==> config.mk <==
export PLATFORM = asap7
export DESIGN_NAME = reservoir_input_sequencer
export DESIGN_NICKNAME = d
export VERILOG_FILES = /design/src/rtl/dfr_pkg.sv /design/src/rtl/pipe_delay.sv /design/src/rtl/reservoir_input_sequencer.sv
export SDC_FILE = /design/constraint.sdc
export NUM_CORES = 1
export LEC_CHECK = 0
export BUFFER_PORTS_ARGS = -buffer_cell BUFx3_ASAP7_75t_R
export CORE_AREA = 1.2 1.2 22.9 23.1
export CORNER = TC
export CTS_CLUSTER_SIZE = 16
export DETAILED_ROUTE_END_ITERATION = 6
export DIE_AREA = 0 0 24.1 24.3
export PLACE_DENSITY = 0.55
export SLEW_MARGIN = 10
export SYNTH_ARGS = -nofsm -noshare
export SYNTH_HDL_FRONTEND = slang
export SYNTH_HIERARCHICAL = 1
export SYNTH_MINIMUM_KEEP_SIZE = 0
export SYNTH_SLANG_ARGS = --single-unit
==> constraint.sdc <==
# times in ps, capacitances in fF
create_clock -name clk -period 440 [get_ports clk]
set_clock_uncertainty 20 [all_clocks]
set_input_delay 22 -clock clk [delete_from_list [all_inputs] [get_ports clk]]
set_output_delay 22 -clock clk [all_outputs]
set_load 5 [all_outputs]
==> src/rtl/dfr_pkg.sv <==
// Shared types and helpers for the DFR core front end.
//   seq_state_t : input sequencer FSM states
//   sat_neg     : two's complement negate that saturates the most negative
//                 value of a w-bit word to the most positive one
package dfr_pkg;

  typedef enum logic [2:0] {
    IDLE,
    FETCH,
    LOAD,
    INJECT,
    DRAIN,
    DONE
  } seq_state_t;

  // Operates on a sign-extended 64-bit container so any width up to 64 works;
  // the caller truncates the result back to w bits.
  function automatic logic [63:0] sat_neg(input logic signed [63:0] x,
                                          input int unsigned       w);
    logic signed [63:0] one;
    logic signed [63:0] min_v;
    one   = 64'sd1;
    min_v = -(one <<< (w - 1));
    if (x == min_v) begin
      return (one <<< (w - 1)) - one;
    end
    return -x;
  endfunction

endpackage

==> src/rtl/pipe_delay.sv <==
// Fixed-latency shift register (DEPTH >= 1 stages), cleared by reset.
//   clk, rst : clock, synchronous active-high reset
//   d_i      : input word
//   q_o      : d_i delayed by DEPTH cycles
module pipe_delay #(
  parameter int unsigned DEPTH = 1,
  parameter int unsigned WIDTH = 1
) (
  input  logic             clk,
  input  logic             rst,
  input  logic [WIDTH-1:0] d_i,
  output logic [WIDTH-1:0] q_o
);

  logic [WIDTH-1:0] stage_q [DEPTH];

  always_ff @(posedge clk) begin
    if (rst) begin
      for (int i = 0; i < int'(DEPTH); i++) begin
        stage_q[i] <= '0;
      end
    end else begin
      stage_q[0] <= d_i;
      for (int i = 1; i < int'(DEPTH); i++) begin
        stage_q[i] <= stage_q[i-1];
      end
    end
  end

  assign q_o = stage_q[DEPTH-1];

endmodule

==> src/rtl/reservoir_input_sequencer.sv <==
// Feeds masked input samples into the reservoir and records every reservoir
// output into history memory at sample*VIRTUAL_NODES+node.
//   clk, rst        : clock, synchronous active-high reset
//   start           : run request, accepted only when idle
//   num_samples     : samples per run (latched at start)
//   mask            : per-node sign mask, 1 -> +x, 0 -> -x (latched at start)
//   busy, done      : run in progress / one-cycle completion pulse
//   in_mem_addr     : input memory address; in_mem_dout arrives one cycle later
//   reservoir_din   : masked sample, reservoir_en : reservoir advance strobe
//   reservoir_dout  : reservoir result, valid RES_LATENCY cycles after the strobe
//   hist_addr/din/wen : history memory write port
module reservoir_input_sequencer
  import dfr_pkg::*;
#(
  parameter int unsigned ADDR_WIDTH    = 14,
  parameter int unsigned DATA_WIDTH    = 32,
  parameter int unsigned VIRTUAL_NODES = 10,
  parameter int unsigned RES_LATENCY   = 1
) (
  input  logic                     clk,
  input  logic                     rst,
  input  logic                     start,
  input  logic [ADDR_WIDTH-1:0]    num_samples,
  input  logic [VIRTUAL_NODES-1:0] mask,
  output logic                     busy,
  output logic                     done,
  output logic [ADDR_WIDTH-1:0]    in_mem_addr,
  input  logic [DATA_WIDTH-1:0]    in_mem_dout,
  output logic [DATA_WIDTH-1:0]    reservoir_din,
  output logic                     reservoir_en,
  input  logic [DATA_WIDTH-1:0]    reservoir_dout,
  output logic [ADDR_WIDTH-1:0]    hist_addr,
  output logic [DATA_WIDTH-1:0]    hist_din,
  output logic                     hist_wen
);

  localparam int unsigned NODE_W  = (VIRTUAL_NODES > 1) ? $clog2(VIRTUAL_NODES) : 1;
  localparam int unsigned DRAIN_W = (RES_LATENCY > 1) ? $clog2(RES_LATENCY) : 1;
  localparam logic [NODE_W-1:0]  LAST_NODE  = NODE_W'(VIRTUAL_NODES - 1);
  localparam logic [DRAIN_W-1:0] LAST_DRAIN = DRAIN_W'(RES_LATENCY - 1);

  seq_state_t               state_q, state_d;
  logic [ADDR_WIDTH-1:0]    sample_idx_q, sample_idx_d;
  logic [NODE_W-1:0]        node_idx_q, node_idx_d;
  logic [DRAIN_W-1:0]       drain_cnt_q, drain_cnt_d;
  logic [ADDR_WIDTH-1:0]    num_q, num_d;
  logic [VIRTUAL_NODES-1:0] mask_q, mask_d;
  logic [DATA_WIDTH-1:0]    sample_q, sample_d;
  logic [ADDR_WIDTH-1:0]    in_mem_addr_q, in_mem_addr_d;
  logic                     res_en_q, res_en_d;
  logic [DATA_WIDTH-1:0]    res_din_q, res_din_d;
  logic                     busy_q, busy_d;
  logic                     done_q, done_d;
  logic [ADDR_WIDTH-1:0]    wr_cnt_q, wr_cnt_d;
  logic                     hist_wen_w;

  // Next state, plus outputs registered from the next state so they line up
  // with the state they belong to.
  always_comb begin
    state_d       = state_q;
    sample_idx_d  = sample_idx_q;
    node_idx_d    = node_idx_q;
    drain_cnt_d   = drain_cnt_q;
    num_d         = num_q;
    mask_d        = mask_q;
    sample_d      = sample_q;
    in_mem_addr_d = in_mem_addr_q;
    res_en_d      = 1'b0;
    res_din_d     = '0;
    busy_d        = 1'b0;
    done_d        = 1'b0;
    wr_cnt_d      = hist_wen_w ? wr_cnt_q + ADDR_WIDTH'(1) : wr_cnt_q;

    case (state_q)
      IDLE: begin
        if (start) begin
          num_d        = num_samples;
          mask_d       = mask;
          sample_idx_d = '0;
          node_idx_d   = '0;
          wr_cnt_d     = '0;
          state_d      = (num_samples != '0) ? FETCH : DONE;
        end
      end
      FETCH: state_d = LOAD;
      LOAD: begin
        sample_d   = in_mem_dout;
        node_idx_d = '0;
        state_d    = INJECT;
      end
      INJECT: begin
        if (node_idx_q == LAST_NODE) begin
          node_idx_d = '0;
          if (sample_idx_q == num_q - ADDR_WIDTH'(1)) begin
            drain_cnt_d = '0;
            state_d     = DRAIN;
          end else begin
            sample_idx_d = sample_idx_q + ADDR_WIDTH'(1);
            state_d      = FETCH;
          end
        end else begin
          node_idx_d = node_idx_q + NODE_W'(1);
        end
      end
      DRAIN: begin
        // Wait out the reservoir latency so the last write lands before done.
        if (drain_cnt_q == LAST_DRAIN) begin
          state_d = DONE;
        end else begin
          drain_cnt_d = drain_cnt_q + DRAIN_W'(1);
        end
      end
      DONE: state_d = IDLE;
      default: state_d = IDLE;
    endcase

    if (state_d == FETCH) begin
      in_mem_addr_d = sample_idx_d;
    end
    res_en_d = (state_d == INJECT);
    if (res_en_d) begin
      res_din_d = mask_d[node_idx_d] ? sample_d
                : DATA_WIDTH'(sat_neg(64'(signed'(sample_d)), DATA_WIDTH));
    end
    // An empty run goes straight IDLE -> DONE and never reports busy.
    busy_d = (state_d != IDLE) && !(state_q == IDLE && state_d == DONE);
    done_d = (state_q == DONE);
  end

  // State and output registers.
  always_ff @(posedge clk) begin
    if (rst) begin
      state_q       <= IDLE;
      sample_idx_q  <= '0;
      node_idx_q    <= '0;
      drain_cnt_q   <= '0;
      num_q         <= '0;
      mask_q        <= '0;
      sample_q      <= '0;
      in_mem_addr_q <= '0;
      res_en_q      <= 1'b0;
      res_din_q     <= '0;
      busy_q        <= 1'b0;
      done_q        <= 1'b0;
      wr_cnt_q      <= '0;
    end else begin
      state_q       <= state_d;
      sample_idx_q  <= sample_idx_d;
      node_idx_q    <= node_idx_d;
      drain_cnt_q   <= drain_cnt_d;
      num_q         <= num_d;
      mask_q        <= mask_d;
      sample_q      <= sample_d;
      in_mem_addr_q <= in_mem_addr_d;
      res_en_q      <= res_en_d;
      res_din_q     <= res_din_d;
      busy_q        <= busy_d;
      done_q        <= done_d;
      wr_cnt_q      <= wr_cnt_d;
    end
  end

  // Align the reservoir strobe with the cycle its result is valid.
  pipe_delay #(
    .DEPTH(RES_LATENCY),
    .WIDTH(1)
  ) u_wen_dly (
    .clk(clk),
    .rst(rst),
    .d_i(res_en_q),
    .q_o(hist_wen_w)
  );

  assign busy          = busy_q;
  assign done          = done_q;
  assign in_mem_addr   = in_mem_addr_q;
  assign reservoir_din = res_din_q;
  assign reservoir_en  = res_en_q;
  assign hist_addr     = wr_cnt_q;
  assign hist_wen      = hist_wen_w;
  assign hist_din      = hist_wen_w ? reservoir_dout : '0;

endmodule

==> asap7_excerpts/config.mk <==
# Excerpt of asap7/config.mk
# The design's config.mk overrides what is set with ?=.
export DONT_USE_CELLS          = *x1p*_ASAP7* *xp*_ASAP7*
export DONT_USE_CELLS          += SDF* ICG*
export IO_PLACER_H             ?= M4
export IO_PLACER_V             ?= M5
export MIN_ROUTING_LAYER       ?= M2
export MIN_CLK_ROUTING_LAYER   ?= M4
export MAX_ROUTING_LAYER       ?= M7
==> asap7_excerpts/tech.lef <==
# Excerpt of asap7/lef/asap7_tech_1x_201209.lef
LAYER M2
  TYPE ROUTING ;
  DIRECTION HORIZONTAL ;
  WIDTH 0.018 ;
  PITCH 0.045 0.036 ;
END M2
LAYER M3
  TYPE ROUTING ;
  DIRECTION VERTICAL ;
  PITCH 0.036 ;
  WIDTH 0.018 ;
END M3
LAYER M4
  TYPE ROUTING ;
  DIRECTION HORIZONTAL ;
  PITCH 0.048 ;
  WIDTH 0.024 ;
END M4
LAYER M5
  TYPE ROUTING ;
  DIRECTION VERTICAL ;
  PITCH 0.048 ;
  WIDTH 0.024 ;
END M5
LAYER M6
  TYPE ROUTING ;
  DIRECTION HORIZONTAL ;
  PITCH 0.064 ;
  WIDTH 0.032 ;
END M6
LAYER M7
  TYPE ROUTING ;
  DIRECTION VERTICAL ;
  PITCH 0.064 ;
  WIDTH 0.032 ;
  TYPE ROUTING ;
  DIRECTION VERTICAL ;
END M7
# Excerpt of asap7/lef/asap7sc7p5t_28_R_1x_220121a.lef
SITE asap7sc7p5t
  CLASS CORE ;
  SIZE 0.054 BY 0.270 ;
END asap7sc7p5t
==> asap7_excerpts/setRC.tcl <==
# Excerpt of asap7/setRC.tcl
# kohm/um and fF/um, for estimates until the routed wires are extracted.
set_layer_rc -layer M2 -resistance 4.62311E-02 -capacitance 1.84542E-01
set_layer_rc -layer M3 -resistance 3.63251E-02 -capacitance 1.53955E-01
set_layer_rc -layer M4 -resistance 2.03083E-02 -capacitance 1.89434E-01
set_layer_rc -layer M5 -resistance 1.93005E-02 -capacitance 1.71593E-01
set_layer_rc -layer M6 -resistance 1.18619E-02 -capacitance 1.76146E-01
set_layer_rc -layer M7 -resistance 1.25311E-02 -capacitance 1.47030E-01
set_wire_rc -signal -resistance 3.23151E-02 -capacitance 1.73323E-01
set_wire_rc -clock -resistance 5.13971E-02 -capacitance 1.44549E-01
==> asap7_excerpts/cells.lib <==
/* An excerpt, not the whole library; the values are those that the flow read. Cells: for some kinds
   of gate, the type with the most total area after synthesis of run 1. It also covers part of the
   worst setup path after layout of run 1. Delay tables are given for some arcs of that path. Of an
   arc's conditions, only those that set its delay on the path are kept. All files have the units
   and conditions of the first. Other cells, attributes and tables are omitted. */
/* asap7/lib/NLDM/asap7sc7p5t_AO_RVT_TT_nldm_211120.lib.gz */
library (asap7sc7p5t_AO_RVT_TT_nldm_211120) {
  delay_model : table_lookup;
  capacitive_load_unit (1,ff);
  leakage_power_unit : "1pW";
  time_unit : "1ps";
  voltage_unit : "1V";
  nom_temperature : 25;
  nom_voltage : 0.7;
  operating_conditions (PVT_0P7V_25C) {
    process : 1;
    temperature : 25;
    voltage : 0.7;
  }
  lu_table_template (delay_template_7x7_x1) {
    variable_1 : input_net_transition;
    variable_2 : total_output_net_capacitance;
  }
  cell (AOI221x1_ASAP7_75t_R) {
    area : 0.20412;
    pin (Y) {
      direction : output;
      function : "(!A1 * !B1 * !C) + (!A1 * !B2 * !C) + (!A2 * !B1 * !C) + (!A2 * !B2 * !C)";
      max_capacitance : 46.08;
      timing () {
        related_pin : "B1";
        timing_sense : negative_unate;
        timing_type : combinational;
        when : "(A1 * !A2 * B2 * !C)";
        cell_rise (delay_template_7x7_x1) {
          index_1 ("5, 10, 20, 40, 80, 160, 320");
          index_2 ("0.72, 1.44, 2.88, 5.76, 11.52, 23.04, 46.08");
          values ( \
            "13.1439, 17.3886, 25.7706, 42.4369, 75.6997, 142.181, 275.154", \
            "14.4422, 18.7248, 27.1468, 43.8217, 77.0849, 143.577, 276.554", \
            "16.8971, 21.2242, 29.6659, 46.4419, 79.7317, 146.247, 279.185", \
            "20.335, 25.5913, 34.7657, 51.5779, 84.9519, 151.461, 284.418", \
            "25.2162, 31.8179, 42.8867, 61.5111, 95.2678, 161.487, 294.938", \
            "31.1511, 39.8179, 54.1288, 77.3205, 115.116, 181.748, 314.451", \
            "37.993, 49.6024, 68.7499, 98.7858, 145.576, 222.551, 356.684" \
          );
        }
      }
    }
    pin (A1) {
      direction : input;
      capacitance : 0.882277;
      rise_capacitance : 0.86557;
      fall_capacitance : 0.882277;
    }
    pin (A2) {
      direction : input;
      capacitance : 0.835462;
      rise_capacitance : 0.826787;
      fall_capacitance : 0.835462;
    }
    pin (B1) {
      direction : input;
      capacitance : 0.88196;
      rise_capacitance : 0.869518;
      fall_capacitance : 0.88196;
    }
    pin (B2) {
      direction : input;
      capacitance : 0.841105;
      rise_capacitance : 0.8349;
      fall_capacitance : 0.841105;
    }
    pin (C) {
      direction : input;
      capacitance : 0.869254;
      rise_capacitance : 0.869254;
      fall_capacitance : 0.868518;
    }
  }
}
/* asap7/lib/NLDM/asap7sc7p5t_INVBUF_RVT_TT_nldm_220122.lib.gz */
library (asap7sc7p5t_INVBUF_RVT_TT_nldm_211120) {
  lu_table_template (delay_template_7x7_x1) {
    variable_1 : input_net_transition;
    variable_2 : total_output_net_capacitance;
  }
  cell (BUFx3_ASAP7_75t_R) {
    area : 0.08748;
    pin (Y) {
      direction : output;
      function : "A";
      max_capacitance : 92.16;
      timing () {
        related_pin : "A";
        timing_sense : positive_unate;
        timing_type : combinational;
        cell_rise (delay_template_7x7_x1) {
          index_1 ("5, 10, 20, 40, 80, 160, 320");
          index_2 ("1.44, 2.88, 5.76, 11.52, 23.04, 46.08, 92.16");
          values ( \
            "15.3359, 17.743, 21.9643, 29.8402, 45.2127, 75.7325, 136.685", \
            "17.108, 19.5031, 23.7218, 31.6066, 46.9681, 77.5072, 138.462", \
            "20.3993, 22.7706, 26.961, 34.7612, 50.1283, 80.6707, 141.619", \
            "25.6271, 28.069, 32.3295, 40.228, 55.5787, 85.9752, 146.954", \
            "32.6833, 35.2581, 39.5581, 47.4627, 62.842, 93.3083, 154.336", \
            "41.9449, 44.8229, 49.3642, 57.2867, 72.6131, 103.187, 164.469", \
            "53.6869, 56.99, 62.0785, 70.2437, 85.4655, 115.86, 176.886" \
          );
        }
      }
    }
    pin (A) {
      direction : input;
      capacitance : 0.62959;
      rise_capacitance : 0.62959;
      fall_capacitance : 0.629566;
    }
  }
}
/* asap7/lib/NLDM/asap7sc7p5t_OA_RVT_TT_nldm_211120.lib.gz */
library (asap7sc7p5t_OA_RVT_TT_nldm_211120) {
  cell (OA21x2_ASAP7_75t_R) {
    area : 0.10206;
    leakage_power () {
      value : 177.822;
    }
    pin (Y) {
      direction : output;
      function : "(A1 * B) + (A2 * B)";
      max_capacitance : 92.16;
    }
    pin (A1) {
      direction : input;
      capacitance : 0.554684;
      rise_capacitance : 0.547145;
      fall_capacitance : 0.554684;
    }
    pin (A2) {
      direction : input;
      capacitance : 0.584891;
      rise_capacitance : 0.583924;
      fall_capacitance : 0.584891;
    }
    pin (B) {
      direction : input;
      capacitance : 0.572654;
      rise_capacitance : 0.572654;
      fall_capacitance : 0.565111;
    }
  }
}
/* asap7/lib/NLDM/asap7sc7p5t_SEQ_RVT_TT_nldm_220123.lib */
library (asap7sc7p5t_SEQ_RVT_TT_nldm_220123) {
  cell (DFFHQNx1_ASAP7_75t_R) {
    area : 0.2916;
    leakage_power () {
      value : 229.737;
    }
    pin (QN) {
      direction : output;
      function : "IQN";
      max_capacitance : 46.08;
    }
    pin (CLK) {
      direction : input;
      capacitance : 0.474736;
      rise_capacitance : 0.474467;
      fall_capacitance : 0.474736;
    }
    pin (D) {
      direction : input;
      capacitance : 0.558822;
      rise_capacitance : 0.558822;
      fall_capacitance : 0.555706;
    }
    ff (IQN,IQNN) {
      clocked_on : "CLK";
      next_state : "!D";
    }
  }
}
/* asap7/lib/NLDM/asap7sc7p5t_SIMPLE_RVT_TT_nldm_211120.lib.gz */
library (asap7sc7p5t_SIMPLE_RVT_TT_nldm_211120) {
  lu_table_template (delay_template_7x7_x1) {
    variable_1 : input_net_transition;
    variable_2 : total_output_net_capacitance;
  }
  cell (AND2x2_ASAP7_75t_R) {
    area : 0.08748;
    leakage_power () {
      value : 149.786;
    }
    pin (Y) {
      direction : output;
      function : "(A * B)";
      max_capacitance : 92.16;
      timing () {
        related_pin : "A";
        timing_sense : positive_unate;
        timing_type : combinational;
        cell_rise (delay_template_7x7_x1) {
          index_1 ("5, 10, 20, 40, 80, 160, 320");
          index_2 ("1.44, 2.88, 5.76, 11.52, 23.04, 46.08, 92.16");
          values ( \
            "19.6216, 23.2398, 29.5261, 41.2692, 64.2117, 109.877, 201.055", \
            "20.8447, 24.452, 30.7625, 42.4974, 65.4453, 111.108, 202.296", \
            "23.1758, 26.7769, 33.0713, 44.8158, 67.7661, 113.436, 204.627", \
            "27.0086, 30.6699, 37.0588, 48.8393, 71.7961, 117.465, 208.665", \
            "32.5151, 36.3332, 42.7729, 54.6231, 77.6868, 123.309, 214.527", \
            "39.8193, 43.8073, 50.371, 62.3047, 85.3801, 131.204, 222.435", \
            "48.5292, 52.9211, 59.8554, 71.9447, 95.0165, 140.764, 232.079" \
          );
        }
      }
    }
    pin (A) {
      direction : input;
      capacitance : 0.483326;
      rise_capacitance : 0.483326;
      fall_capacitance : 0.470103;
    }
    pin (B) {
      direction : input;
      capacitance : 0.526322;
      rise_capacitance : 0.526025;
      fall_capacitance : 0.526322;
    }
  }
}
# Use of the excerpt's cells after synthesis of run 1
synth_cell_usage:
  columns: ["lib_cell", "count", "total_area_um2"]
  rows:
  - ["DFFHQNx1", 141, 41.116]
  - ["AND2x2", 104, 9.098]
  - ["OA21x2", 59, 6.022]
  - ["AOI221x1", 11, 2.245]
  - ["BUFx3", 10, 0.875]
  - ["types not in the excerpt (38)", 807, 80.088]
  - ["total", 1132, 139.443]

# Worst setup path after layout of run 1, arc by arc
# Loads are pin plus wire capacitance. Wire resistance can move a delay away from a plain table lookup.
layout_launch:
  path_type: "flip-flop to flip-flop"
  launch_clk_at_ps: 80.7
layout_path_arcs:
  columns: ["lib_cell", "pins", "edges", "wire_delay_in_ps", "input_transition_ps", "load_cap_fF", "arc_delay_ps"]
  rows:
  - ["DFFHQNx1", "CLK to QN", "rise to fall", 0.0, 13.0, 4.10, 66.8]
  - ["BUFx3", "A to Y", "fall to fall", 0.2, 44.3, 1.38, 29.0]
  - ["BUFx3", "A to Y", "fall to fall", 0.1, 9.2, 5.29, 22.4]
  - ["OR5x1", "C to Y", "fall to fall", 1.8, 18.9, 2.21, 54.2]
  - ["AOI221x1", "B1 to Y", "fall to rise", 0.4, 27.8, 1.89, 25.6]
  - ["AND2x2", "A to Y", "rise to rise", 0.1, 34.9, 1.70, 26.6]
  - ["AND4x2", "D to Y", "rise to rise", 0.2, 13.4, 1.76, 38.4]
  - ["AND3x4", "B to Y", "rise to rise", 0.1, 18.7, 1.57, 28.8]
  - ["AND4x2", "D to Y", "rise to rise", 0.1, 11.6, 4.10, 44.8]
  - ["BUFx3", "A to Y", "rise to rise", 0.6, 29.9, 6.55, 30.1]
  - ["OA21x2", "A1 to Y", "rise to rise", 1.5, 25.1, 0.62, 25.2]
layout_capture:
  arrival_ps: 477.7
  t_required_ps: 482.7
  setup_slack_ps: 5.0

==> results of run 1 <==
[path summary, 6_finish.rpt]
path | startpoint | endpoint | slack [ps] | cells after the start
worst max-delay path | state_q[1] | reservoir_din[19] | 5 | 10
worst min-delay path | mask[7] | mask_q[7] | 2 | 5
worst max register to register | state_q[1] | reservoir_din[19] | 5 | 10
worst min register to register | reservoir_en | u_wen_dly/stage_q[0] | 48 | 2
[per-layer routing]
| layer | share of wire, % | track usage [%] | up-vias |
|---|---|---|---|
| M7 | 0 | 0 | - |
| M6 | 0 | 0 | 0 |
| M5 | 2.8 | 2.03 | 2 |
| M4 | 10 | 2.68 | 127 |
| M3 | 46 | 15.4 | 766 |
| M2 | 41 | 19.0 | 6347 |
| M1 | - | - | 4732 |
[synth_stat cells]
master                  n  area share (%)
DFFHQNx1_ASAP7_75t_R  141              29
INVx1_ASAP7_75t_R     113             3.5
AND2x2_ASAP7_75t_R    104             6.5
BUFx2_ASAP7_75t_R      73             3.8
NOR2x1_ASAP7_75t_R     67             4.2
NAND2x1_ASAP7_75t_R    66             4.1
OA21x2_ASAP7_75t_R     59             4.3
AND3x1_ASAP7_75t_R     57             3.6
AO21x1_ASAP7_75t_R     54             3.4
AND4x1_ASAP7_75t_R     50             3.7
OA211x2_ASAP7_75t_R    43             3.6
OR3x1_ASAP7_75t_R      29             1.8
OR4x1_ASAP7_75t_R      29             2.1
AOI211x1_ASAP7_75t_R   24             3.0
AND5x1_ASAP7_75t_R     21             1.8
AOI21x1_ASAP7_75t_R    21             1.8
OR2x2_ASAP7_75t_R      18             1.1
OR5x1_ASAP7_75t_R      18             1.5
OAI21x1_ASAP7_75t_R    16             1.3
XNOR2x2_ASAP7_75t_R    15             1.7
OA31x2_ASAP7_75t_R     13             2.0
AOI221x1_ASAP7_75t_R   11             1.6
NAND3x1_ASAP7_75t_R    11             1.3
BUFx3_ASAP7_75t_R      10            0.63
AO32x1_ASAP7_75t_R      9            0.75
AO221x1_ASAP7_75t_R     8            0.84
AO31x2_ASAP7_75t_R      8             1.3
NOR3x1_ASAP7_75t_R      5            0.58
OA221x2_ASAP7_75t_R     5            0.84
XOR2x2_ASAP7_75t_R      5            0.58
BUFx6f_ASAP7_75t_R      4            0.42
INVx2_ASAP7_75t_R       4            0.17
AO211x2_ASAP7_75t_R     3            0.50
AOI22x1_ASAP7_75t_R     3            0.31
OA22x2_ASAP7_75t_R      3            0.31
AND4x2_ASAP7_75t_R      2            0.17
AO33x2_ASAP7_75t_R      2            0.21
BUFx12f_ASAP7_75t_R     2            0.38
OA33x2_ASAP7_75t_R      2            0.21
AND2x4_ASAP7_75t_R      1            0.10
AND3x4_ASAP7_75t_R      1            0.15
AO22x1_ASAP7_75t_R      1           0.094
OAI22x1_ASAP7_75t_R     1            0.10
[timing repair]
item	CTS	global route
hold buffers	113	0
resized for setup	0	7
setup buffers	0	2
endpoints found under the setup margin	0	30
hold endpoints to repair	57	0
[per-stage QoR]
stage | cell area [um^2] | setup WS [ps] | hold WS (ps) | TNS (ps) | total power [W]
finish | 181 | 5.01 | 2.41 | 0 | 0.00150
detailed placement | 164 | 3.73 | 36.5 | 0 | 0.000914
CTS | 181 | 0.946 | 0.125 | 0 | 0.00151
global route | 181 | -0.825 | 0.0288 | -1.03 | 0.00154
floorplan | 139 | 0.195 | 10.1 | 0 | 0.000799
global placement | 164 | 7.26 | 36.4 | 0 | 0.000913
[registers in the layout, summed over array words and instances, names as in the netlist]
name and flops:
mask_q 10, done 1, num_q 14, state_q 3, u_wen_dly/stage_q 1, busy 1
reservoir_din 32, reservoir_en 1, in_mem_addr 14, sample_q 32, node_idx_q 4, sample_idx_q 14
hist_addr 14
[report_power, final]
| group | switching, W | leakage, nW | internal (W) |
|---|---|---|---|
| combinational | 0.000247 | 141 | 0.000241 |
| sequential | 0.0000158 | 31.3 | 0.000423 |
| clock | 0.000188 | 13.0 | 0.000386 |
[worst min-delay path: cells and delay by family]
family / cells / cell delay (ps)
buffers and inverters: 4 / 66
AOI/OAI and AO/OA: 1 / 29
[cell families (layout without fill, tap and decap cells)]
group | Yosys count | in the layout | share of synthesized area, %
xor+xnor | 20 | 20 | 2.30
flops | 141 | 141 | 29.5
buf+inv | 206 | 562 | 8.95
compound gates | 286 | 286 | 26.6
simple gates | 479 | 479 | 32.7
[layout make-up]
class                           count  share of cell area (%)
Clock buffer                       26                    4.31
Clock inverter                      6                   0.434
Inverter                          117                    2.85
Multi-Input combinational cell    785                    47.4
Sequential cell                   141                    22.7
Tap cell                          160                    2.57
Timing Repair Buffer              413                    19.8
==> implementation parameters, run 1 <==
Parameter                              Value

Outcome
  Run status ... finished clean

Floorplanning
  Site Rows ... 80
  Core region area ... about 470 um^2
  Die extent in x ... 24.1 um
  Die Outline Area ... 586 um^2
  Y dimension of the die ... 24.3 um
  Initial Util ... slightly below 30%
  Number of I/O pins ... between 150 and 200

Routing
  Routed Antenna Nets ... 0
  Via-to-Cell Ratio ... between 7 and 8
  Total routed wire length on the M2 layer ... 1.60 mm
  Via count ... roughly 12000
  Wire length on M4 ... approximately 410 um
  Post-route DRC violation count ... 0
  Routed wire per std cell ... roughly 2.4 um
  Total M3 wirelength after detailed routing ... 1.82 mm
  Number of iterations in the first detailed-routing pass ... 4
  Detailed router's first-iteration violation count ... between 200 and 250
  Routed WL ... between 3 and 4 mm

Synthesis
  Synth Register Bits ... between 100 and 150
  Net count after synthesis ... 1223
  Count of mapped cells out of synthesis ... roughly 1100
  Synth unique cells ... 43
  Synth warnings ... 33
  Fraction of the yosys area taken by sequential cells ... 29.5%
  Average cell area after synthesis ... around 0.12 um^2
  Syn Std Cell Area ... 139 um^2

Min path
  Hold crit path type ... in2reg

Timing
  Final Hold Violating Endpoints ... 0
  Slew of the pin with the lowest slew margin ... about 150 ps
  Max transition margin ... 52.7%
  Min Tclk post-route ... approximately 430 ps
  Number of setup violations in the final report ... 0
  Tcrit/Tclk final ... 98.9%
  Final Max Tran Viols ... 0
  Achievable clock frequency ... around 2300 MHz
  RSZ-0062 raised after global routing ... yes

Placed design
  Number of buffers inserted by port buffering ... around 190
  Placer congestion estimate ... 0.575
  Detailed placement HPWL ... 3.03 mm
  Placed cells ... roughly 1500

Layout
  Number of fill cells ... between 2000 and 2500
  Commonest non-fill, non-tap cell in the layout ... BUFx3_ASAP7_75t_R
  Post-layout nets ... 1566
  Multi-input gate area ... ~86 um^2
  Synth-to-layout area growth ... 30.1%
  Post-route insts no fill ... between 1500 and 2000
  Fraction of final layout cells sized beyond drive strength 1 ... 49.5%
  Combined flip-flop and latch cell area ... 41.1 um^2
  Most used cells in the layout excluding fill and tap cells ... BUFx3_ASAP7_75t_R, DFFHQNx1_ASAP7_75t_R, INVx1_ASAP7_75t_R, BUFx2_ASAP7_75t_R, AND2x2_ASAP7_75t_R
  Core utilization of the finished layout ... between 30% and 40%
  Total inserted antenna cells ... 0

Clock network
  Number of buffers on the longest clock path ... 2
  TritonCTS clock tree ... done
  Clock H-tree levels ... 4
  Number of buffers inserted during clock tree synthesis ... 17
  Sinks on the clock net ... 141
  CTS clk-pin slew, worst paths ... 14 ps
  Clock latency of the later-clocked register in the worst-skew pair ... 84 ps
  Root Buffer Master ... BUFx8_ASAP7_75t_R

Critical path
  Crit-path max cell delay ... around 67 ps
  Critical path peak fanout ... 10
  Data required time of the worst path ... between 400 and 500 ps
  Worst path most repeated cell ... BUFx3_ASAP7_75t_R
  Kind of critical path ... reg2reg
  Crit path capture type ... flip-flop
  Crit-path cells ... BUFx3 > BUFx3 > OR5x1 > AOI221x1 > AND2x2 > AND4x2 > AND3x4 > AND4x2 > BUFx3 > OA21x2
  Buffers plus inverters on the worst setup path ... 3
  Family with the most delay on the worst path ... simple AND/OR/NAND/NOR gates
  Data arrival time of the worst path ... 478 ps
  Startpoint kind of the worst setup timing path ... flip-flop
  Slowest cell on the critical path ... DFFHQNx1_ASAP7_75t_R

Global route
  First-pass GRT wire length ... ~6.0 mm
  GRT Overall Usage ... under 10%
  Pin count of the biggest net entering global routing ... a little under 60
  Overall overflow remaining after global route ... 0
  Vias in the first global route ... between 10000 and 15000

Pwr
  Cell area power density ... about 8300 nW/um^2
  Leakage power ... 185 nW
  Worst supply voltage drop on vdd ... approximately 5.6 mV

Flow run
  Number of max-cap violations ... 0
(Power assumes the default switching activity.)
==> run 2: changes to the inputs <==
--- a/config.mk
+++ b/config.mk
@@ -12,7 +12,6 @@
 export DETAILED_ROUTE_END_ITERATION = 6
 export DIE_AREA = 0 0 24.1 24.3
 export PLACE_DENSITY = 0.55
-export SLEW_MARGIN = 10
 export SYNTH_ARGS = -nofsm -noshare
 export SYNTH_HDL_FRONTEND = slang
 export SYNTH_HIERARCHICAL = 1
==> constraint.sdc (replaced) <==
# times in ps, capacitances in fF
create_clock -name clk -period 400 [get_ports clk]
set_clock_uncertainty 20 [all_clocks]
set_input_delay 20 -clock clk [delete_from_list [all_inputs] [get_ports clk]]
set_output_delay 20 -clock clk [all_outputs]
set_load 5 [all_outputs]
==> run 2 against run 1 <==
Compared with the run above: the run now ends with negative setup slack unresolved; sequential power up 10%; first-iteration DRC count down 4.8%; utilization up 3.3 points; clock-buffer cell count down 7.
==> implementation parameters, run 2 (synthesis results as in run 1) <==
Parameter                              Value

Floorplanning
  Initial Util ... 29.8% (unchanged)
  Site Rows ... 80 (unchanged)
  Die extent in x ... 24.1 um (unchanged)
  Number of I/O pins ... 187 (unchanged)
  Die Outline Area ... 586 um^2 (unchanged)
  Y dimension of the die ... 24.3 um (unchanged)
  Core region area ... 468 um^2 (unchanged)

Clock network
  Number of buffers inserted during clock tree synthesis ... 17 (unchanged)
  Clock latency of the later-clocked register in the worst-skew pair ... 86 ps (+3 ps)
  Clock H-tree levels ... 4 (unchanged)
  Sinks on the clock net ... 141 (unchanged)
  Root Buffer Master ... BUFx8_ASAP7_75t_R
  TritonCTS clock tree ... done
  Number of buffers on the longest clock path ... 2 (unchanged)
  CTS clk-pin slew, worst paths ... 14 ps (about the same)

Timing
  Max transition margin ... 53.7% (+0.96 points)
  Final Hold Violating Endpoints ... 0 (unchanged)
  Slew of the pin with the lowest slew margin ... 148 ps (-3.08 ps)
  Achievable clock frequency ... 2330 MHz (+1.3%)
  RSZ-0062 raised after global routing ... yes
  Tcrit/Tclk final ... 107% (+8.5 points)
  Final Max Tran Viols ... 0 (unchanged)
  Number of setup violations in the final report ... 36 (+36)
  Least setup slack across all paths after layout ... -29.4 ps (-34.4 ps)
  Min Tclk post-route ... 429 ps (-5.59 ps)

Outcome
  Run status ... finished, violations left
  Failing checks ... negative setup slack

Layout
  Multi-input gate area ... 87.6 um^2 (+1.9%)
  Total inserted antenna cells ... 0 (unchanged)
  Combined flip-flop and latch cell area ... 41.1 um^2 (about the same)
  Most used cells in the layout excluding fill and tap cells ... BUFx3_ASAP7_75t_R, BUFx2_ASAP7_75t_R, DFFHQNx1_ASAP7_75t_R
  Number of fill cells ... 2289 (-0.48%)
  Post-layout nets ... 1733 (+11%)
  Fraction of final layout cells sized beyond drive strength 1 ... 55.9% (+6.4 points)
  Synth-to-layout area growth ... 41.2%
  Commonest non-fill, non-tap cell in the layout ... BUFx3_ASAP7_75t_R
  Layout Cell Area excl Fill ... 197 um^2 (+8.5%)

Pwr
  Proportion of power drawn by flip-flops and latches ... 29.2% (about the same)
  Leakage power ... 212 nW (+15%)
  Part of the power in combinational logic ... 37.2% (+4.7 points)
  Internal power of the cells ... 0.00113 W (+7.1%)
  Worst supply voltage drop on vdd ... 5.67 mV (+1.5%)
  Switching share of power ... 32.0% (+2.0 points)
  Clock share of power ... 33.6% (-4.6 points)
  Cell area power density ... 8410 nW/um^2 (+1.6%)
  Net switching power ... 0.000530 W (+18%)

Global route
  Overall overflow remaining after global route ... 0 (unchanged)
  Vias in the first global route ... 11666 (+4.9%)
  Pin count of the biggest net entering global routing ... 59 (unchanged)
  First-pass GRT wire length ... 6.38 mm (+6.3%)
  GRT Overall Usage ... 8.69% (+0.68 points)

Routing
  Routed WL ... 4.26 mm (+8.1%)
  Routed wire per std cell ... 2.35 um (-1.8%)
  Detailed router's first-iteration violation count ... 220 (-4.8%)
  Via count ... 12835 (+7.2%)
  Routed Antenna Nets ... 0 (unchanged)
  Via-to-Cell Ratio ... 7.07 (-2.7%)
  Number of iterations in the first detailed-routing pass ... 4 (unchanged)
  Post-route DRC violation count ... 0 (unchanged)

Critical path
  Critical path peak fanout ... 7 (-3)
  Launch point of the worst reg-to-reg path ... state_q[1]
  Data required time of the worst path ... 448 ps (-34 ps)
  Timing startpoint of the critical path ... state_q[1]
  Startpoint kind of the worst setup timing path ... flip-flop
  Slowest cell on the critical path ... DFFHQNx1_ASAP7_75t_R
  Crit path capture type ... flip-flop
  Data arrival time of the worst path ... 478 ps (about the same)
  Crit-path cells ... BUFx3 > OR3x2 > BUFx3 > AOI221x1 > AND3x1 > AND4x2 > AND3x4 > AND4x2 > BUFx4f > OA21x2
  Crit-path max cell delay ... 67 ps (about the same)
  Kind of critical path ... reg2reg

Min path
  Origin of the worst min-delay path ... in_mem_dout[18]
  Hold crit path type ... in2reg

Flow run
  Number of max-cap violations ... 0 (unchanged)

Placed design
  Setup Slack @ Placement ... -33.2 ps (-36.9 ps)
  Placed cell area ... 173 um^2 (+5.6%)
  Number of buffers inserted by port buffering ... 186 (unchanged)
  Detailed placement HPWL ... 3.17 mm (+4.5%)
  Placer congestion estimate ... 0.590 (+2.6%)
## run 2: cell types whose count changed in the layout (fill, tap and decap cells not counted), moves of 5 or more
cell                before  now
BUFx3_ASAP7_75t_R      275  396
BUFx2_ASAP7_75t_R      113  141
BUFx6f_ASAP7_75t_R      22   37
NOR2x2_ASAP7_75t_R       0    6
NOR2x1_ASAP7_75t_R      67   62
## run 2: power groups by stage
stage	Combinational, W	Sequential (W)	Clock, W
2_1_floorplan	0.000390	0.000491	0
3_3_place_gp	0.000559	0.000495	0
3_5_place_dp	0.000560	0.000495	0
4_1_cts	0.000603	0.000484	0.000566
5_1_grt	0.000639	0.000484	0.000582
6_report	0.000615	0.000483	0.000557
## run 2: timing repair
item | in CTS | in global routing
endpoints found under the setup margin | 34 | 55
resized for setup | 29 | 17
pin swaps | 25 | 29
hold buffers | 137 | 1
gates cloned | 9 | 3
setup buffers | 21 | 8
hold endpoints to repair | 71 | 1
## run 2: per-stage QoR
step	total power (W)	instances	setup TNS [ps]	utilization [%]	hold slack (ps)
2_1_floorplan	0.000882	1132	-931	-	8.13
3_5_place_dp	0.00106	1604	-870	37.1	34.6
5_1_grt	0.00171	1815	-1186	42.1	0.852
4_1_cts	0.00165	1803	-630	41.7	0.178
6_report	0.00166	1815	-778	42.1	4.61
3_3_place_gp	0.00105	1604	-751	37.1	34.4
## run 2: final timing paths
check                         endpoint  slack (ps)  cells after the start
setup / recovery     reservoir_din[27]         -29                     10
hold / removal            sample_q[18]           5                      6
setup reg to reg     reservoir_din[27]         -29                     10
hold reg to reg   u_wen_dly/stage_q[0]          46                      2
## run 2: per-layer routing
metal / routed length, um / vias to the layer above / part of all wire, % / track usage (%)
M4: 427 / 124 / 10 / 3.51
M6: 0 / 0 / 0 / 0
M1: - / 5073 / - / -
M5: 124 / 0 / 2.9 / 2.39
M2: 1690 / 6926 / 40 / 19.4
M3: 2020 / 712 / 47 / 17.2
M7: 0 / - / 0 / 0
## run 2: worst max-delay path: cells and delay by family (launching register included)
kind	cells	cell delay, ps
simple gates	5	198
buf+inv	3	86
flops	1	67
compound gates	2	42
## run 2: layout make-up
class,count,area share [%]
clock buffers,19,3.02
clock inverters,13,0.748
inverters,117,2.67
multi-input cells,788,44.5
flip-flops and latches,141,20.9
well taps,160,2.37
repair buffers,577,25.8
==> run 3: changes to the inputs <==
--- a/config.mk
+++ b/config.mk
@@ -11,7 +11,6 @@
 export CTS_CLUSTER_SIZE = 16
 export DETAILED_ROUTE_END_ITERATION = 6
 export DIE_AREA = 0 0 24.1 24.3
-export PLACE_DENSITY = 0.55
 export SYNTH_ARGS = -nofsm -noshare
 export SYNTH_HDL_FRONTEND = slang
 export SYNTH_HIERARCHICAL = 1
==> run 3 against run 2 <==
Compared with the run above: the flow still finishes with violations (negative setup slack); power grew 1.5%; utilization down 0.54 points; combinational power decreased by 2%; wire length down 5.1%; largest cell class unchanged; cell count down 1.7%; non-clock buffer count down 28; critical path depth did not move; clock power up 6.1%; hold slack improved by 1.4 ps; worst setup slack worse by 7.5 ps; global-route usage fell by 0.39 points.
==> implementation parameters, run 3 (synthesis results as in run 1) <==
Parameter                              Value

Clock network
  Number of buffers on the longest clock path ... 2 (unchanged)
  Clock H-tree levels ... 4 (unchanged)
  CTS clk-pin slew, worst paths ... 13 ps (about the same)
  Sinks on the clock net ... 141 (unchanged)
  Root Buffer Master ... BUFx8_ASAP7_75t_R
  Clock latency of the later-clocked register in the worst-skew pair ... 82 ps (-5 ps)
  Number of buffers inserted during clock tree synthesis ... 17 (unchanged)
  TritonCTS clock tree ... done

Global route
  GRT M2 Usage ... 19.1% (-0.29 points)
  Global routing usage on M3 ... 16.5% (-0.62 points)
  Pin count of the biggest net entering global routing ... 59 (unchanged)
  GRT Overall Usage ... 8.30% (-0.39 points)
  First-pass GRT wire length ... 6.16 mm (-3.4%)
  Overall overflow remaining after global route ... 0 (unchanged)
  Global-route track usage on M4 ... 2.98% (-0.52 points)
  Vias in the first global route ... 11674 (+0.069%)
  Peak-usage layer in the global routing report ... M2

Layout
  Fraction of final layout cells sized beyond drive strength 1 ... 54.5% (-1.4 points)
  Post-route insts no fill ... 1785 (-1.7%)
  Commonest non-fill, non-tap cell in the layout ... BUFx3_ASAP7_75t_R
  Most used cells in the layout excluding fill and tap cells ... BUFx3_ASAP7_75t_R, DFFHQNx1_ASAP7_75t_R, BUFx2_ASAP7_75t_R
  Post-layout nets ... 1703 (-1.7%)
  Total inserted antenna cells ... 0 (unchanged)
  Synth-to-layout area growth ... 39.4%

Timing
  Least setup slack across all paths after layout ... -36.9 ps (-7.54 ps)
  Slew of the pin with the lowest slew margin ... 146 ps (-2.41 ps)
  RSZ-0062 raised after global routing ... yes
  Min Tclk post-route ... 437 ps (+7.54 ps)
  Achievable clock frequency ... 2290 MHz (-1.7%)
  Max transition margin ... 54.4% (+0.75 points)
  Final Max Tran Viols ... 0 (unchanged)
  Final Hold Violating Endpoints ... 0 (unchanged)
  Tcrit/Tclk final ... 109% (+1.9 points)
  Number of setup violations in the final report ... 45 (+25%)

Floorplanning
  Y dimension of the die ... 24.3 um (unchanged)
  Die Outline Area ... 586 um^2 (unchanged)
  Initial Util ... 29.8% (unchanged)
  Die extent in x ... 24.1 um (unchanged)
  Core region area ... 468 um^2 (unchanged)
  Number of I/O pins ... 187 (unchanged)
  Site Rows ... 80 (unchanged)

Pwr
  Worst supply voltage drop on vdd ... 5.61 mV (-1.2%)
  Leakage power ... 209 nW (-1.6%)
  Cell area power density ... 8650 nW/um^2 (+2.8%)
  Power after layout ... 0.00168 W (+1.5%)

Min path
  Hold crit path type ... in2reg

Critical path
  Crit path capture type ... flip-flop
  Crit-path max cell delay ... 75 ps (+8 ps)
  Startpoint kind of the worst setup timing path ... flip-flop
  Data required time of the worst path ... 445 ps (-3 ps)
  Crit-path cells ... INVx2 > BUFx6f > AND4x1 > AO21x1 > AND3x1 > AND4x2 > AND3x4 > AND4x2 > BUFx6f > OA21x2
  Family with the most delay on the worst path ... simple AND/OR/NAND/NOR gates
  Critical path peak fanout ... 9 (+2)
  Data arrival time of the worst path ... 482 ps (+5 ps)
  Slowest cell on the critical path ... DFFHQNx2_ASAP7_75t_R
  Kind of critical path ... reg2reg
  Buffers plus inverters on the worst setup path ... 3 (unchanged)

Routing
  Via-to-Cell Ratio ... 7.03 (-0.55%)
  Routed wire per std cell ... 2.27 um (-3.5%)
  Post-route DRC violation count ... 0 (unchanged)
  Routed Antenna Nets ... 0 (unchanged)
  Number of iterations in the first detailed-routing pass ... 4 (unchanged)
  Routed WL ... 4.05 mm (-5.1%)
  Via count ... 12554 (-2.2%)
  Detailed router's first-iteration violation count ... 267 (+21%)

Placed design
  Detailed placement HPWL ... 3.07 mm (-2.9%)
  Number of buffers inserted by port buffering ... 186 (unchanged)
  Placed cells ... 1598 (-0.37%)
  Placer congestion estimate ... 0.582 (-1.3%)

Outcome
  Failing checks ... negative setup slack
  Run status ... finished, violations left

Flow run
  Number of max-cap violations ... 0 (unchanged)
run 3: path summary, 6_finish.rpt:
| kind | from | end | slack, ps | depth (start not counted) |
|---|---|---|---|---|
| setup reg to reg | state_q[1] | reservoir_din[4] | -37 | 10 |
| hold reg to reg | reservoir_en | u_wen_dly/stage_q[0] | 45 | 2 |
| hold / removal | in_mem_dout[17] | sample_q[17] | 6 | 5 |
| setup / recovery | state_q[1] | reservoir_din[4] | -37 | 10 |
run 3: power breakdown:
group / total (W) / internal [W] / switching, W
registers: 0.000484 / 0.000466 / 0.0000183
clock network: 0.000591 / 0.000384 / 0.000207
logic: 0.000605 / 0.000319 / 0.000285
total: 0.00168 / 0.00117 / 0.000511
run 3: layout make-up:
class / instances / area, um^2
clock buffer: 24 / 7.04
timing repair buffer: 549 / 48.8
fill: 2275 / 273
clock inverter: 8 / 0.773
sequential: 141 / 41.1
inverter: 117 / 5.25
tap: 160 / 4.67
multi-input combinational: 786 / 86.7
run 3: layer usage:
| layer | part of all wire [%] | routed length, um | up-vias |
|---|---|---|---|
| M1 | - | - | 5007 |
| M2 | 40 | 1630 | 6742 |
| M3 | 48 | 1950 | 697 |
| M4 | 9.2 | 371 | 108 |
| M5 | 2.4 | 96 | 0 |
| M6 | 0 | 0 | 0 |
| M7 | 0 | 0 | - |
run 3: worst register-to-register path, delay by kind of cell, from the launching register on:
family | cells | stage delay (ps)
AOI/OAI and AO/OA | 2 | 50
buffers and inverters | 3 | 82
DFF | 1 | 75
and+or+nand+nor | 5 | 196
run 3: repair_timing:
item                                   in CTS  in global routing
pin swaps                                  34                 14
endpoints found under the hold margin      62                  4
gates cloned                                4                  2
setup buffers                              13                  4
resized for setup                          22                 13
hold buffers                              128                  4
setup endpoints to repair                  52                 56
run 3: stage by stage:
step                      setup slack (ps)  hold slack [ps]  instance area (um^2)  util, %  setup TNS, ps
after detailed placement             -32.4             33.5                   173     37.1           -905
final                                -36.9             6.00                   194     41.5          -1125
after floorplan                      -36.6             8.13                   140        -           -931
after CTS                            -32.1            0.173                   193     41.2           -898
after global routing                 -44.1            0.986                   194     41.5          -1511
after global placement               -29.7             34.4                   173     37.1           -778
